### src/rtl/video_mem_arbiter.sv
// rtl/video_mem_arbiter.sv - framebuffer RAM arbiter with ping-pong line prefetch and 2x scaled scan-out
// Define VIDEO_ARB_BURST_FETCH_EN to fetch every cycle and stall the writer during FETCH.
module video_mem_arbiter #(
   parameter int GB_W     = 160,
   parameter int GB_H     = 144,
   parameter int X_OFFSET = 160,
   parameter int Y_OFFSET = 96
) (
   input  logic        pixel_clock,
   input  logic        reset,
   input  logic [9:0]  pixel_count,
   input  logic [9:0]  line_count,
   input  logic        wr_req,
   input  logic [14:0] wr_addr,
   input  logic [1:0]  wr_data,
   output logic        wr_ack,
   output logic [14:0] mem_addr,
   output logic        mem_we,
   output logic [1:0]  mem_wdata,
   input  logic [1:0]  mem_rdata,
   output logic [1:0]  pixel_out,
   output logic        pixel_valid
);

   localparam logic [9:0]  X_LO     = 10'(X_OFFSET);
   localparam logic [9:0]  X_HI     = 10'(X_OFFSET + 2 * GB_W);
   localparam logic [9:0]  Y_LO     = 10'(Y_OFFSET);
   localparam logic [9:0]  Y_HI     = 10'(Y_OFFSET + 2 * GB_H);
   localparam logic [10:0] F_LO     = 11'(Y_OFFSET);
   localparam logic [10:0] F_HI     = 11'(Y_OFFSET + 2 * GB_H);
   localparam logic [14:0] ROW_W    = 15'(GB_W);
   localparam logic [14:0] FB_WORDS = 15'(GB_W * GB_H);
   localparam logic [7:0]  FX_LAST  = 8'(GB_W - 1);

   typedef enum logic [0:0] {S_IDLE = 1'b0, S_FETCH = 1'b1} state_t;

   state_t      state_q, state_d;
   logic [7:0]  fx_q, fx_d;
`ifndef VIDEO_ARB_BURST_FETCH_EN
   logic        phase_q, phase_d;
`endif
   logic [14:0] row_base_q, row_base_d;
   logic        bank_sel_q, bank_sel_d;
   logic        rd_pend_q, rd_pend_d;
   logic [7:0]  rd_idx_q, rd_idx_d;
   logic        rd_bank_q, rd_bank_d;
   logic [14:0] mem_addr_q, mem_addr_d;
   logic        mem_we_q, mem_we_d;
   logic [1:0]  mem_wdata_q, mem_wdata_d;
   logic [1:0]  pixel_out_q, pixel_out_d;
   logic        pixel_valid_q, pixel_valid_d;

   logic [1:0]  bank0_q [GB_W];
   logic [1:0]  bank1_q [GB_W];

   logic [10:0] lc_next;
   logic        trigger;
   logic [7:0]  fetch_row;
   logic        rd_slot, wr_slot;
   logic        in_window;
   logic [7:0]  gx;
   logic        gy_bank;

   // Row r is fetched on the VGA line just before its first displayed line.
   assign lc_next   = {1'b0, line_count} + 11'd1;
   assign trigger   = (pixel_count == 10'd0) && (lc_next >= F_LO) && (lc_next < F_HI)
                      && (lc_next[0] == F_LO[0]);
   assign fetch_row = 8'((lc_next - F_LO) >> 1);

   assign in_window = (pixel_count >= X_LO) && (pixel_count < X_HI)
                      && (line_count >= Y_LO) && (line_count < Y_HI);
   assign gx        = 8'((pixel_count - X_LO) >> 1);
   assign gy_bank   = 1'((line_count - Y_LO) >> 1);

   always_comb begin
      state_d     = state_q;
      fx_d        = fx_q;
`ifndef VIDEO_ARB_BURST_FETCH_EN
      phase_d     = phase_q;
`endif
      row_base_d  = row_base_q;
      bank_sel_d  = bank_sel_q;
      rd_pend_d   = 1'b0;
      rd_idx_d    = rd_idx_q;
      rd_bank_d   = rd_bank_q;
      mem_addr_d  = mem_addr_q;
      mem_we_d    = 1'b0;
      mem_wdata_d = mem_wdata_q;
      rd_slot     = 1'b0;
      wr_slot     = 1'b0;
      wr_ack      = 1'b0;

      case (state_q)
         S_IDLE: begin
            if (trigger) begin
               state_d    = S_FETCH;
               fx_d       = 8'd0;
`ifndef VIDEO_ARB_BURST_FETCH_EN
               phase_d    = 1'b0;
`endif
               row_base_d = {7'd0, fetch_row} * ROW_W;
               bank_sel_d = fetch_row[0];
            end else begin
               wr_slot = 1'b1;
            end
         end
         S_FETCH: begin
`ifdef VIDEO_ARB_BURST_FETCH_EN
            rd_slot = 1'b1;
            fx_d    = fx_q + 8'd1;
            if (fx_q == FX_LAST) begin
               state_d = S_IDLE;
               fx_d    = 8'd0;
            end
`else
            phase_d = ~phase_q;
            rd_slot = ~phase_q;
            wr_slot = phase_q;
            if (phase_q) begin
               fx_d = fx_q + 8'd1;
               if (fx_q == FX_LAST) begin
                  state_d = S_IDLE;
                  fx_d    = 8'd0;
               end
            end
`endif
         end
         default: state_d = S_IDLE;
      endcase

      // Capture of a read lands one cycle later, tracked by rd_pend/rd_idx/rd_bank.
      if (rd_slot) begin
         mem_addr_d = row_base_q + {7'd0, fx_q};
         rd_pend_d  = 1'b1;
         rd_idx_d   = fx_q;
         rd_bank_d  = bank_sel_q;
      end

      if (wr_slot && wr_req && !reset) begin
         wr_ack = 1'b1;
         if (wr_addr < FB_WORDS) begin
            mem_we_d    = 1'b1;
            mem_addr_d  = wr_addr;
            mem_wdata_d = wr_data;
         end
      end
   end

   always_comb begin
      pixel_out_d   = 2'd0;
      pixel_valid_d = 1'b0;
      if (in_window) begin
         pixel_valid_d = 1'b1;
         pixel_out_d   = gy_bank ? bank1_q[gx] : bank0_q[gx];
      end
   end

   always_ff @(posedge pixel_clock) begin
      if (reset) begin
         state_q       <= S_IDLE;
         fx_q          <= 8'd0;
`ifndef VIDEO_ARB_BURST_FETCH_EN
         phase_q       <= 1'b0;
`endif
         row_base_q    <= 15'd0;
         bank_sel_q    <= 1'b0;
         rd_pend_q     <= 1'b0;
         rd_idx_q      <= 8'd0;
         rd_bank_q     <= 1'b0;
         mem_addr_q    <= 15'd0;
         mem_we_q      <= 1'b0;
         mem_wdata_q   <= 2'd0;
         pixel_out_q   <= 2'd0;
         pixel_valid_q <= 1'b0;
      end else begin
         state_q       <= state_d;
         fx_q          <= fx_d;
`ifndef VIDEO_ARB_BURST_FETCH_EN
         phase_q       <= phase_d;
`endif
         row_base_q    <= row_base_d;
         bank_sel_q    <= bank_sel_d;
         rd_pend_q     <= rd_pend_d;
         rd_idx_q      <= rd_idx_d;
         rd_bank_q     <= rd_bank_d;
         mem_addr_q    <= mem_addr_d;
         mem_we_q      <= mem_we_d;
         mem_wdata_q   <= mem_wdata_d;
         pixel_out_q   <= pixel_out_d;
         pixel_valid_q <= pixel_valid_d;
      end
   end

   // Line buffers keep their contents across reset.
   always_ff @(posedge pixel_clock) begin
      if (!reset && rd_pend_q) begin
         if (rd_bank_q) bank1_q[rd_idx_q] <= mem_rdata;
         else           bank0_q[rd_idx_q] <= mem_rdata;
      end
   end

   assign mem_addr    = mem_addr_q;
   assign mem_we      = mem_we_q;
   assign mem_wdata   = mem_wdata_q;
   assign pixel_out   = pixel_out_q;
   assign pixel_valid = pixel_valid_q;

endmodule
### config.mk
export PLATFORM = asap7
export DESIGN_NAME = video_mem_arbiter
export DESIGN_NICKNAME = d
export VERILOG_FILES = /design/src/rtl/video_mem_arbiter.sv
export SDC_FILE = /design/constraint.sdc
export NUM_CORES = 1
export LEC_CHECK = 0
export ABC_AREA = 1
export BUFFER_PORTS_ARGS = -buffer_cell BUFx2_ASAP7_75t_R
export CORE_UTILIZATION = 57
export CORNER = BC
export DETAILED_ROUTE_END_ITERATION = 12
export PLACE_DENSITY = 0.78
export SETUP_SLACK_MARGIN = 10.0
export SLEW_MARGIN = 25
export SYNTH_ARGS = -nofsm -noshare
export SYNTH_HDL_FRONTEND = slang
export SYNTH_SLANG_ARGS = --single-unit
### constraint.sdc
# times in ps, capacitances in fF
create_clock -name pixel_clock -period 271 [get_ports pixel_clock]
set_input_delay 27.1 -clock pixel_clock [delete_from_list [all_inputs] [get_ports pixel_clock]]
set_output_delay 27.1 -clock pixel_clock [all_outputs]
set_load 5 [all_outputs]
==> run_results.csv <==
group,metric,value,unit
outcome,status,"finished, final reports clean",
power_and_ir_drop,peakVddDrop,0.00695,V
timing,hold_violations,0,
timing,maxSlewHeadroom,19.7,%
critical_path,cp_cell_sequence,"AND4x1 -> NAND2x1 -> AOI21x1 -> OAI21x1 -> BUFx3 -> NAND2x2 -> INVx2 -> BUFx6f",
clock_network,cts.htree.levels,2,
clock_network,root_buffer,"BUFx8",
layout,area_growth,5.93,%
global_routing,grt_max_degree,87,
critical_path,required,244,ps
critical_path,critical_path.startpoint,"state_q$_SDFF_PP0_",
critical_path,worstSetupStartpointType,"flip-flop",
timing,finClkSkew,9.62,ps
routing,ant_nets,0,
power_and_ir_drop,sw_frac_of_total,24.8,%
clock_network,clk_pin_slew,17,ps
clock_network,clock_sinks,691,
layout,antenna_cells,0,
synth,syn-cell-area,517,um2
synth,yosysWarnings,1,
floorplanning,ios,64,
routing,avgViaCountPerCell,8.12,
routing,routed-via-count,36300,
power_and_ir_drop,p_leak,335,nW
clock_network,tritoncts,"done",
routing,drcViolationCount,0,
run,cap_violations,0,
power_and_ir_drop,p_seq_share,49.5,%
min_path,min_from,"mem_rdata[1]",
critical_path,cp.arrival,227,ps
placement,dpl.hpwl,7000,um
clock_network,clk_path_buf_depth,3,
routing,dr_wl_m3,5630,um
critical_path,r2r_start,"fx_q[5]$_SDFFE_PP0P_",
power_and_ir_drop,cellPowerDensity,14200,mW/mm2
timing,period_share,93.8,%
critical_path,cp_max_fo,3,
critical_path,worst_setup_path_end_kind,"primary output",
floorplanning,fp.dieArea,0.00103,mm2
critical_path,criticalPathCategory,"flip-flop to primary output",
power_and_ir_drop,p_switching,1.92,mW
routing,m2Wirelength,4230,um
synth,ys_ff_latch,691,
layout,final_util,60.7,%
floorplanning,die_x,32.1,um
layout,fill_cells,4523,
routing,wl_per_cell,2.54,um
power_and_ir_drop,clkPwrFrac,40.2,%
routing,drtPass1Iterations,4,
floorplanning,num_rows,111,
placement,portBuffers,63,
floorplanning,core_area,901,um2
global_routing,grt-ovfl-total,0,
critical_path,worst_path_max_delay_cell,"DFFHQNx2",
global_routing,grt_usage,13.0,%
critical_path,slowest_delay,45,ps
routing,drt_wl_total,11400,um
global_routing,grt_pass1_vias,32800,
min_path,hold_path_class,"primary input to flip-flop",
layout,nNetsFinal,4214,
timing,max_freq,3940,MHz
timing,worstMarginPinSlew,257,ps
power_and_ir_drop,intPower,5.83,mW
timing,finalMaxSlewViolations,0,
floorplanning,die_h,32.1,um
timing,period_needed,254,ps
routing,wl_m4,1300,um
synth,syn_nets,4201,
power_and_ir_drop,combPwrFrac,10.3,%
clock_network,numCtsBuffers,36,
timing,grt_setup_unrepaired,"yes",
synth,yosysUniqueCellTypes,36,
routing,drtIter0Drc,798,
layout,drive_gt1_share,13.4,%
timing,hold_ws,5.84,ps
floorplanning,start_util,57.3,%
synth,synth-seq-area-share,39.0,%
synth,syn_area_per_cell,0.124,um2
timing,setup_viol_count_final,0,
global_routing,grt_pass1_wl,17400,um
placement,gp_congestion,0.581,
synth,syn_inst,4156,
clock_network,clkLatencyLatePin,76,ps
critical_path,rrSetupSlack,18,ps
## flip-flops by register name (all words and copies together), names as in the netlist
name,cells
rd_idx_q,8
bank0_q,320
rd_bank_q,1
rd_pend_q,1
mem_wdata,2
row_base_q,10
mem_addr,15
phase_q,1
bank1_q,320
pixel_out,2
pixel_valid,1
fx_q,8
mem_we,1
state_q,1
## cell usage in the layout (no fill, tap or decap), drive strengths merged
master / synthesis / layout
OAI22: 9 / 9
AND4: 4 / 4
NOR3: 10 / 10
AND3: 359 / 359
OR2: 12 / 12
DFFHQN: 691 / 691
AO21: 895 / 895
INV: 166 / 174
AOI211: 7 / 7
OR4: 2 / 2
AO22: 10 / 10
XNOR2: 4 / 4
AOI21: 347 / 347
OA21: 38 / 38
BUF: 317 / 350
AND2: 102 / 102
AOI221: 4 / 4
NAND2: 184 / 184
OAI21: 186 / 186
OR5: 1 / 1
NAND3: 20 / 20
OA211: 8 / 8
AOI22: 2 / 2
FA: 3 / 3
NOR2: 753 / 753
XOR2: 20 / 20
AO31: 2 / 2
## cells in the mapped netlist
cell / count / share of area (%)
AO21x1: 895 / 15
NOR2x1: 752 / 13
DFFHQNx1: 691 / 39
AND3x1: 359 / 6.1
AOI21x1: 347 / 7.8
BUFx2: 306 / 4.3
OAI21x1: 186 / 4.2
NAND2x1: 180 / 3.0
INVx1: 165 / 1.4
AND2x2: 102 / 1.7
OA21x2: 38 / 0.75
XOR2x2: 20 / 0.62
NAND3x1: 19 / 0.59
OR2x2: 12 / 0.20
AO22x1: 10 / 0.25
NOR3x1: 10 / 0.31
OAI22x1: 9 / 0.25
OA211x2: 8 / 0.18
AOI211x1: 7 / 0.24
AND4x1: 4 / 0.079
AOI221x1: 4 / 0.16
BUFx3: 4 / 0.068
BUFx4: 4 / 0.079
NAND2x2: 4 / 0.11
XNOR2x2: 4 / 0.12
FAx1: 3 / 0.12
AO31x2: 2 / 0.090
AOI22x1: 2 / 0.056
OR4x1: 2 / 0.040
BUFx4f: 1 / 0.023
BUFx5: 1 / 0.023
BUFx6f: 1 / 0.028
INVx3: 1 / 0.014
NAND3x2: 1 / 0.056
NOR2x2: 1 / 0.028
OR5x1: 1 / 0.023
## timing repair
| action | 4_1_cts | 5_1_grt |
|---|---|---|
| setup buffers | 4 | 3 |
| gates resized for setup | 5 | 4 |
| hold buffers | 73 | 0 |
| endpoints found under the setup margin | 1 | 5 |
| hold endpoints to repair | 40 | 0 |
| pin swaps | 0 | 4 |
## cell families (layout without fill, tap and decap cells)
kind of cell / Yosys count / after routing / synth area share [%]
AO/OA/AOI/OAI: 1508 / 1508 / 29.2
XOR/XNOR: 24 / 24 / 0.745
adder cells (fa/ha/maj): 3 / 3 / 0.119
buffers and inverters: 483 / 524 / 5.95
flip-flops: 691 / 691 / 39.0
AND/OR/NAND/NOR: 1447 / 1447 / 25.0
## layer usage
metal  global-route usage (%)  vias up  share of wire (%)
M1                          -    14000                  -
M2                       31.8    19900                 37
M3                       27.1     2241                 50
M4                       2.39      165                 11
M5                       1.52       12                1.6
M6                          0        2              0.088
M7                          0        -             0.0088
## worst paths after layout
check / cells past startpoint / end
min: 3 / bank0_q[137][1]$_DFFE_PP_
max: 8 / wr_ack
max reg2reg: 12 / mem_addr[13]$_SDFF_PP0_
min reg2reg: 2 / bank0_q[98][0]$_DFFE_PP_
## through the flow
stage / total power, mW / TNS (ps) / cells / worst slack [ps] / area, um2
after floorplan: 4.61 / -3.32 / 4156 / -3.32 / 517
after global placement: 4.74 / -33.3 / 4329 / -19.5 / 524
after detailed placement: 4.74 / -39.1 / 4329 / -21.5 / 524
after CTS: 7.74 / 0 / 4472 / 10.9 / 547
after global routing: 7.87 / 0 / 4475 / 8.09 / 547
final: 7.74 / 0 / 4475 / 16.9 / 547
## power groups by stage
stage,registers (mW),logic [mW],clock network (mW)
2_1_floorplan,3.98,0.630,0
3_3_place_gp,3.98,0.766,0
3_5_place_dp,3.98,0.768,0
4_1_cts,3.84,0.792,3.11
5_1_grt,3.83,0.830,3.21
6_report,3.83,0.800,3.11
## layout make-up
class / instances / area [um2] / area share (%)
timing repair buffer: 292 / 28.4 / 5.19
clock buffer: 58 / 16.1 / 2.94
clock inverter: 8 / 0.787 / 0.144
multi-input combinational: 2982 / 285 / 52.1
inverter: 166 / 7.42 / 1.36
tap: 278 / 8.11 / 1.48
sequential: 691 / 202 / 36.8
## critical path, delay by kind of cell (launching register included)
kind,cells,cell delay [ps]
simple gates,3,47
buf+inv,3,36
flops,1,45
compound gates,2,23
Note: power is estimated with default switching activity, not from simulation.
